### src/rtl/hazard_pkg.sv
`default_nettype none
// ============================================================================
// Module      : hazard_pkg
// Description : Shared types and widths for the pipeline hazard unit.
// Revision    : 1.0 - initial release
// ============================================================================
package hazard_pkg;

    typedef enum logic [0:0] {
        IDLE    = 1'b0,
        LD_HOLD = 1'b1
    } hz_state_e;

    localparam int STALL_CNT_W = 16;
    localparam int MD_CNT_W    = $clog2(64);

endpackage : hazard_pkg
`default_nettype wire

### src/rtl/md_busy_counter.sv
`default_nettype none
// ============================================================================
// Module      : md_busy_counter
// Description : Mult/div occupancy counter; busy while the count is non-zero.
// Revision    : 1.0 - initial release
// ============================================================================
module md_busy_counter
    import hazard_pkg::*;
#(
    parameter int MD_CYCLES = 32
) (
    input  logic Clk,
    input  logic Rst,
    input  logic start_i,
    output logic busy_o
);

    localparam logic [MD_CNT_W-1:0] c_LOAD = MD_CNT_W'(MD_CYCLES - 1);

    logic [MD_CNT_W-1:0] cnt_q;
    logic [MD_CNT_W-1:0] cnt_d;

    always_comb begin
        cnt_d = cnt_q;
        if (start_i) begin
            cnt_d = c_LOAD;
        end else if (cnt_q != '0) begin
            cnt_d = cnt_q - 1'b1;
        end
    end

    always_ff @(posedge Clk or negedge Rst) begin
        if (!Rst) begin
            cnt_q <= '0;
        end else begin
            cnt_q <= cnt_d;
        end
    end

    assign busy_o = (cnt_q != '0);

endmodule : md_busy_counter
`default_nettype wire

### src/rtl/hazard_unit_mc.sv
`default_nettype none
// ============================================================================
// Module      : hazard_unit_mc
// Description : ID-stage hazard unit: load-use, branch-in-ID, mult/div
//               interlock, taken-branch flush and stall-cycle counter.
// Revision    : 1.0 - initial release
// ============================================================================
module hazard_unit_mc
    import hazard_pkg::*;
#(
    parameter int REG_W       = 5,
    parameter int LOAD_STALLS = 1,
    parameter int MD_CYCLES   = 32,
    parameter int ZERO_SKIP   = 1
) (
    input  logic                   Clk,
    input  logic                   Rst,
    input  logic [REG_W-1:0]       IDRs,
    input  logic [REG_W-1:0]       IDRt,
    input  logic                   IDUsesRs,
    input  logic                   IDUsesRt,
    input  logic                   IDIsBranch,
    input  logic                   IDBranchTaken,
    input  logic                   IDIsMD,
    input  logic                   IDReadsHiLo,
    input  logic [REG_W-1:0]       EXRd,
    input  logic                   EXRegWrite,
    input  logic                   EXMemRead,
    input  logic [REG_W-1:0]       MEMRd,
    input  logic                   MEMMemRead,
    output logic                   PCWrite,
    output logic                   IFIDWrite,
    output logic                   IDEXBubble,
    output logic                   IFIDFlush,
    output logic                   MDBusy,
    output logic [STALL_CNT_W-1:0] StallCount
);

    localparam int         c_HOLD_INIT_I = (LOAD_STALLS > 1) ? (LOAD_STALLS - 2) : 0;
    localparam logic [1:0] c_HOLD_INIT   = 2'(c_HOLD_INIT_I);

    hz_state_e              state_q, state_d;
    logic [1:0]             hold_q, hold_d;
    logic [STALL_CNT_W-1:0] stall_cnt_q, stall_cnt_d;

    logic w_ex_match, w_mem_match;
    logic w_load_use, w_br_hz, w_md_hz;
    logic w_stall, w_md_start;

    function automatic logic f_match(
        input logic [REG_W-1:0] r,
        input logic [REG_W-1:0] rs,
        input logic [REG_W-1:0] rt,
        input logic             uses_rs,
        input logic             uses_rt
    );
        return ((r != '0) || (ZERO_SKIP == 0)) &&
               ((uses_rs && (rs == r)) || (uses_rt && (rt == r)));
    endfunction

    assign w_ex_match  = f_match(EXRd,  IDRs, IDRt, IDUsesRs, IDUsesRt);
    assign w_mem_match = f_match(MEMRd, IDRs, IDRt, IDUsesRs, IDUsesRt);
    assign w_load_use  = EXMemRead && w_ex_match;
    assign w_br_hz     = IDIsBranch && ((EXRegWrite && w_ex_match) ||
                                        (MEMMemRead && w_mem_match));
    assign w_md_hz     = MDBusy && (IDIsMD || IDReadsHiLo);

    // State register
    always_ff @(posedge Clk or negedge Rst) begin
        if (!Rst) begin
            state_q <= IDLE;
            hold_q  <= '0;
        end else begin
            state_q <= state_d;
            hold_q  <= hold_d;
        end
    end

    // Next-state logic
    always_comb begin
        state_d = state_q;
        hold_d  = hold_q;
        case (state_q)
            IDLE: begin
                if (w_load_use && (LOAD_STALLS > 1)) begin
                    state_d = LD_HOLD;
                    hold_d  = c_HOLD_INIT;
                end
            end
            LD_HOLD: begin
                if (hold_q == 2'd0) begin
                    state_d = IDLE;
                end else begin
                    hold_d = hold_q - 2'd1;
                end
            end
            default: begin
                state_d = IDLE;
                hold_d  = '0;
            end
        endcase
    end

    // Output logic: LD_HOLD stalls unconditionally, IDLE stalls on any hazard
    always_comb begin
        w_stall = 1'b0;
        case (state_q)
            IDLE:    w_stall = w_load_use || w_br_hz || w_md_hz;
            LD_HOLD: w_stall = 1'b1;
            default: w_stall = 1'b0;
        endcase
        PCWrite    = !w_stall;
        IFIDWrite  = !w_stall;
        IDEXBubble = w_stall;
        IFIDFlush  = IDIsBranch && IDBranchTaken && !w_stall;
    end

    assign w_md_start = (state_q == IDLE) && IDIsMD && !w_stall && !MDBusy;

    md_busy_counter #(
        .MD_CYCLES (MD_CYCLES)
    ) u_md_busy (
        .Clk     (Clk),
        .Rst     (Rst),
        .start_i (w_md_start),
        .busy_o  (MDBusy)
    );

    always_comb begin
        stall_cnt_d = stall_cnt_q;
        if (w_stall && (stall_cnt_q != {STALL_CNT_W{1'b1}})) begin
            stall_cnt_d = stall_cnt_q + 1'b1;
        end
    end

    always_ff @(posedge Clk or negedge Rst) begin
        if (!Rst) begin
            stall_cnt_q <= '0;
        end else begin
            stall_cnt_q <= stall_cnt_d;
        end
    end

    assign StallCount = stall_cnt_q;

endmodule : hazard_unit_mc
`default_nettype wire

### config.mk
export PLATFORM = ihp-sg13g2
export DESIGN_NAME = hazard_unit_mc
export DESIGN_NICKNAME = d
export VERILOG_FILES = /design/src/rtl/hazard_pkg.sv /design/src/rtl/md_busy_counter.sv /design/src/rtl/hazard_unit_mc.sv
export SDC_FILE = /design/constraint.sdc
export NUM_CORES = 1
export LEC_CHECK = 0
export BUFFER_PORTS_ARGS = -buffer_cell sg13g2_buf_2
export CORE_UTILIZATION = 40
export DETAILED_ROUTE_END_ITERATION = 12
export PLACE_DENSITY_LB_ADDON = 0.12
export SETUP_SLACK_MARGIN = 0.02
export SYNTH_ARGS = -nofsm -noshare
export SYNTH_HDL_FRONTEND = slang
export SYNTH_SLANG_ARGS = --single-unit
### constraint.sdc
create_clock -name Clk -period 2.95 [get_ports Clk]
set_input_delay 0 -clock Clk [delete_from_list [all_inputs] [get_ports Clk]]
set_output_delay 0 -clock Clk [all_outputs]
set_load 0.005 [all_outputs]
==> results.cfg, run 1 <==
[die]
die_h_um = 120
io_pins = 52
num_rows = 22
die_w_um = 120
taps = 0
core-area_sq_mm = 0.00703
die-area_sq_mm = 0.0144
start_util_pct = 41.0

[grt]
grt_pass1_wl_mm = 9.22
grt_max_degree = 9
antenna_found_initial = 0
grtUsageTotal_pct = 5.77
gr-total-overflow = 0
grt_pass1_vias = 1454

[placement]
port_buffers = 51
place_ws_ns = 1.37
placed_cell_area_sq_mm = 0.00328
gp_congestion = 0.620
hpwl_mm = 4.73
dpl.cell_count = 227

[route]
drt-metal2-wl_mm = 2.98
wl_metal3_mm = 2.70
viasPerCell = 5.76
dr_wl_metal4_um = 63
dr.pass1.iters = 4
vias = 1354
ant_nets = 0
topRoutingLayerUsed = Metal4
drt_iter0_markers = 42
drc = 0
wl_per_cell_um = 24.4
drt_wl_total_mm = 5.74

[power_and_ir_drop]
ir_drop_mv = 2.12
p_per_area_mw_per_mm2 = 297
leakage_nw = 241

[timing]
max_freq_ghz = 0.625
period_needed_ns = 1.60
layout_setup_ws_ns = 1.35
setup_violations = 0
drv_fanout = 0
fin_worst_skew_ns = 0.00342
fin_hold_ws_ns = 0.00976
worst_pin_slew_ns = 0.325
slew_viol_final = 0
rsz0062_at_grt = no
finalCritPeriodShare_pct = 54.2
finalSetupTns_ns = 0
hold_violations = 0
slew_headroom_pct = 87.0

[critical_path]
cp.required_ns = 3.03
end_kind = register
cp.arrival_ns = 1.68
reg2reg_slack_ns = 1.35
critical_path_class = reg2reg
worst_setup_path_start_kind = register
crit_chain = or4_2 -> nor3_2 -> inv_2 -> o21ai_1 -> o21ai_1 -> buf_1 -> buf_1 -> o21ai_1 -> mux2_1
r2r-end = StallCount[6]$_DFFE_PN0P_
critical-path-slowest-cell = or4_2
ff2ff_path_depth = 9
critPathMostFrequentCell = o21ai_1
slowest_delay_ns = 0.28
cp_max_fo = 8
reg2reg_from = u_md_busy.cnt_q[0]$_DFFE_PN0P_

[cts]
post-cts-setup-buffers = 0
cts_htree_levels = 2
cts_tree = built
clockBufferDepth = 2
cts.sinks = 25
cts.repair.resized = 0
ctsHoldBuffers = 0
cts_buffers = 5
cts-root-buf = buf_4
clock_latency_ns = 0.20
path_clk_slew_ns = 0.05

[synthesis]
synth_top_area_cell = dfrbpq_1
avgSynthCellArea_sq_um = 16.5
synth_area_leaders = dfrbpq_1 (43%), o21ai_1 (8.5%), xor2_1 (8.1%)
syn_area_sq_mm = 0.00288
synth.top_cell.area_share_pct = 42.6
syn_inst = 174
ys_types = 30
yosysSeqAreaShare_pct = 42.6
synthTopCellsByCount = o21ai_1 (27), dfrbpq_1 (25), xor2_1 (16)
ys_ff_latch = 25
syn_nets = 205
ys.flop_type = dfrbpq_1
yosysMostFrequentCell = o21ai_1
ys_warn_count = 1

[min_path]
hold_path.class = in2async

[finish]
final_cells = 235
fin_nets = 265
drive_gt1_share_pct = 26.0
area_delta_synth_final_pct = 17.0
num-fill-cells = 434
design_area_sq_mm = 0.00337
antenna_cells = 0

[outcome]
status = complete, no violations

[run]
maxCapViolCount = 0
-- per-layer routing --
| metal | up-vias | global-route usage (%) |
|---|---|---|
| Metal1 | 732 | - |
| Metal2 | 600 | 13.8 |
| Metal5 | - | 0 |
| Metal3 | 22 | 9.72 |
| Metal4 | 0 | 0 |
-- report_power, final --
part           switching [mW]  internal [mW]  total (mW)
logic                   0.111          0.130       0.241
clock network          0.0733         0.0657       0.139
registers              0.0481          0.570       0.618
-- area by class of cell --
| cell class | count | area [sq um] | share of cell area (%) |
|---|---|---|---|
| multi-input cells | 132 | 1470 | 43.7 |
| flip-flops and latches | 25 | 1220 | 36.4 |
| repair buffers | 58 | 513 | 15.3 |
| clock buffers | 5 | 72.6 | 2.16 |
| inverters | 12 | 67.1 | 1.99 |
| clock inverters | 3 | 16.3 | 0.485 |
-- worst max-delay path: cells and delay by family (launching register included) --
| family | cells | cell delay, ns |
|---|---|---|
| buf+inv | 3 | 0.38 |
| flops | 1 | 0.21 |
| simple gates | 2 | 0.41 |
| mux | 1 | 0.18 |
| compound gates | 3 | 0.31 |
-- worst max-delay path by stage --
stage,start,end,cells past startpoint
finish,u_md_busy.cnt_q[0]$_DFFE_PN0P_,StallCount[6]$_DFFE_PN0P_,9
global route,u_md_busy.cnt_q[0]$_DFFE_PN0P_,StallCount[0]$_DFFE_PN0P_,9
CTS,u_md_busy.cnt_q[0]$_DFFE_PN0P_,StallCount[6]$_DFFE_PN0P_,9
detailed placement,u_md_busy.cnt_q[0]$_DFFE_PN0P_,StallCount[6]$_DFFE_PN0P_,9
global placement,u_md_busy.cnt_q[0]$_DFFE_PN0P_,StallCount[6]$_DFFE_PN0P_,9
floorplan,u_md_busy.cnt_q[0]$_DFFE_PN0P_,StallCount[13]$_DFFE_PN0P_,9
-- flip-flops by register name, indices dropped and copies added (netlist names) --
signal,flops
hold_q,2
state_q,1
u_md_busy.cnt_q,6
StallCount,16
-- placed cells by master, fill, tap and decap left out, drive strengths merged --
cell / instances
a21o: 5
a22oi: 2
and2: 11
and3: 3
and4: 1
buf: 63
dfrbpq: 25
inv: 15
mux2: 9
nand2: 12
nand2b: 2
nand3: 3
nand4: 2
nor2: 8
nor2b: 5
nor3: 5
nor4: 6
o21ai: 27
or2: 3
or4: 2
xnor2: 10
xor2: 16
-- stage by stage --
step | power, mW | utilization [%]
2_1_floorplan | 0.782 | -
3_5_place_dp | 0.867 | 46.6
5_1_grt | 1.06 | 47.9
6_report | 0.998 | 47.9
3_3_place_gp | 0.858 | 46.6
4_1_cts | 1.01 | 47.9
-- cell families after synthesis --
group	count (synthesis)	share of synthesized area [%]
xor gates and xnor gates	26	13.1
buffers and inverters	17	6.31
AOI/OAI and AO/OA	34	11.5
muxes	9	5.67
and+or+nand+nor	63	20.9
DFF	25	42.6
Power figures use the tool's default switching activity.
==> run 2: changes to the inputs <==
--- a/config.mk
+++ b/config.mk
@@ -5,6 +5,7 @@
 export SDC_FILE = /design/constraint.sdc
 export NUM_CORES = 1
 export LEC_CHECK = 0
+export ABC_AREA = 1
 export BUFFER_PORTS_ARGS = -buffer_cell sg13g2_buf_2
 export CORE_UTILIZATION = 40
 export DETAILED_ROUTE_END_ITERATION = 12
==> constraint.sdc (replaced) <==
create_clock -name Clk -period 1.7 [get_ports Clk]
set_input_delay 0 -clock Clk [delete_from_list [all_inputs] [get_ports Clk]]
set_output_delay 0 -clock Clk [all_outputs]
set_load 0.005 [all_outputs]
==> run 2 against run 1 <==
Effect of this change:
- register-to-register slack worse by 1.2 ns
- non-clock buffer count is 10 higher
- via count is 7.0% higher
- first-iteration DRC count rose by 26%
- sequential power increased by 72%
==> results.cfg, run 2 <==
[outcome]
status = complete, no violations

[route]
drt_wl_total_mm = 5.56
viasPerCell = 5.21
drt_iter0_markers = 53
ant_nets = 0
drc = 0
wl_per_cell_um = 20.0
vias = 1449
dr.pass1.iters = 6

[timing]
setup_violations = 0
rsz0062_at_grt = no
fin_worst_skew_ns = 0.00482
layout_setup_ws_ns = 0.194
slew_viol_final = 0
worst_pin_slew_ns = 0.242
period_needed_ns = 1.51
finalCritPeriodShare_pct = 88.6
slew_headroom_pct = 90.3
hold_violations = 0
max_freq_ghz = 0.664
drv_fanout = 0
finalSetupTns_ns = 0

[synthesis]
synth_compound_area_share_pct = 7.74
syn_nets = 238
ys_warn_count = 1
synth_comb_area_leader = simple AND/OR/NAND/NOR gates
synth.top_cell.area_share_pct = 42.9
synthMuxAreaShare_pct = 0
synth_xor_area_share_pct = 9.14
ys_types = 21
synth_area_leaders = dfrbpq_1 (43%), nand2_1 (8.4%), nand3_1 (6.0%)
syn_inst = 207
avgSynthCellArea_sq_um = 13.8
yosysSeqAreaShare_pct = 42.9
ys_ff_latch = 25
ys.flop_type = dfrbpq_1
yosysMostFrequentCell = nand2_1
synthSimpleGateAreaFrac_pct = 33.6
synth_top_area_cell = dfrbpq_1
syn_area_sq_mm = 0.00286
synthTopCellsByCount = nand2_1 (33), dfrbpq_1 (25), inv_1 (25)

[critical_path]
end_kind = primary output
cp.required_ns = 1.70
cp.arrival_ns = 1.51
r2r-end = StallCount[10]$_DFFE_PN0P_
cp_max_fo = 5
reg2reg_from = u_md_busy.cnt_q[0]$_DFFE_PN0P_
ff2ff_path_depth = 12
worst_setup_path_start_kind = register
reg2reg_slack_ns = 0.20
critical_path_class = reg2out

[finish]
final_cells = 278
layout_commonest_cell = buf_2
area_delta_synth_final_pct = 22.7
largest_reg_flops = 16
antenna_cells = 0
fin_nets = 308
final_cell_mix = buf_2 (54), nand2_1 (32), inv_1 (27)
seq_area_sq_mm = 0.00123
multi_input_area_sq_mm = 0.00146
design_area_sq_mm = 0.00351
num-fill-cells = 408
drive_gt1_share_pct = 29.1

[cts]
cts-root-buf = buf_4
cts_htree_levels = 2
clock_latency_ns = 0.19
clockBufferDepth = 2
path_clk_slew_ns = 0.05
cts.sinks = 25
cts_buffers = 5
cts_tree = built

[power_and_ir_drop]
p_per_area_mw_per_mm2 = 501
leakage_nw = 210
ir_drop_mv = 5.63

[min_path]
hold_path.class = in2async

[die]
die-area_sq_mm = 0.0143
start_util_pct = 42.9
num_rows = 21
taps = 0
die_w_um = 120
die_h_um = 120
core-area_sq_mm = 0.00667
io_pins = 52

[placement]
hpwl_mm = 4.52
gp_congestion = 0.478
dpl.cell_count = 267
placed_cell_area_sq_mm = 0.00337
port_buffers = 51
place_ws_ns = 0.0503

[grt]
gr-total-overflow = 0
grt_max_degree = 9
grt_pass1_vias = 1602
grtUsageTotal_pct = 5.74
grt_pass1_wl_mm = 9.13
antenna_found_initial = 0

[run]
maxCapViolCount = 0
## run 2: cell types whose count changed in the layout (fill, tap and decap cells not counted), moves of 5 or more
cell and change:
nand2_1 +20, o21ai_1 -20, nand3_1 +16, a21oi_1 +13, inv_1 +13, nand2_2 +13, and2_1 -11, nor2_1 +10
mux2_1 -9, buf_1 +7, xor2_1 -6, a21o_1 -5, nor2b_1 +5, nor4_1 -5
## run 2: timing repair
action	4_1_cts	5_1_grt
pin swaps	0	1
hold buffers	0	0
resized for setup	1	5
setup endpoints to repair	1	23
setup buffers	0	3
## run 2: report_power, final
group          total [mW]  internal (mW)  switching, mW
clock               0.243          0.114          0.128
combinational       0.454          0.221          0.233
sequential           1.06          0.983         0.0787
## run 2: how the worst max path moves through the flow
stage	slack [ns]	from	depth (start not counted)	endpoint
after floorplan	0.03	StallCount[2]$_DFFE_PN0P_	11	StallCount[4]$_DFFE_PN0P_
after global placement	0.01	u_md_busy.cnt_q[0]$_DFFE_PN0P_	11	u_md_busy.cnt_q[3]$_DFFE_PN0P_
after detailed placement	0.05	u_md_busy.cnt_q[0]$_DFFE_PN0P_	11	u_md_busy.cnt_q[3]$_DFFE_PN0P_
after CTS	0.01	u_md_busy.cnt_q[0]$_DFFE_PN0P_	11	IFIDFlush
after global routing	0.03	u_md_busy.cnt_q[0]$_DFFE_PN0P_	12	IFIDFlush
final	0.19	u_md_busy.cnt_q[0]$_DFFE_PN0P_	12	IFIDFlush
## run 2: through the flow
stage | hold slack (ns) | utilization [%] | total power, mW
floorplan | 0.0671 | - | 1.34
global placement | 0.205 | 50.6 | 1.51
detailed placement | 0.208 | 50.6 | 1.52
CTS | 0.0319 | 52.0 | 1.77
global route | 0.0276 | 52.6 | 1.88
finish | 0.0405 | 52.6 | 1.76
## run 2: worst max-delay path, stage by stage (launching register included)
cell and delay (ns):
dfrbpq_1 0.19, nor2_1 0.09, nand2b_1 0.10, nor2_1 0.07
inv_1 0.07, nor2_2 0.08, nand2_2 0.09, a21oi_2 0.09
nand3_1 0.16, buf_1 0.12, inv_2 0.07, and3_1 0.12
buf_2 0.08
## run 2: cell type report
cell class | count | area share (%)
sequential | 25 | 35.0
inverter | 25 | 3.93
clock inverter | 3 | 0.466
multi-input combinational | 152 | 41.6
timing repair buffer | 68 | 16.9
clock buffer | 5 | 2.07
## run 2: cell families after synthesis
family,count (synthesis)
AOI/OAI and AO/OA,24
and+or+nand+nor,110
xor gates and xnor gates,18
buffers and inverters,30
DFF,25
## run 2: routing by layer
layer	up-vias	wire length, um	GRT usage [%]
Metal1	824	-	-
Metal2	611	2950	13.9
Metal3	12	2510	9.57
Metal4	2	79	0
Metal5	-	24	0
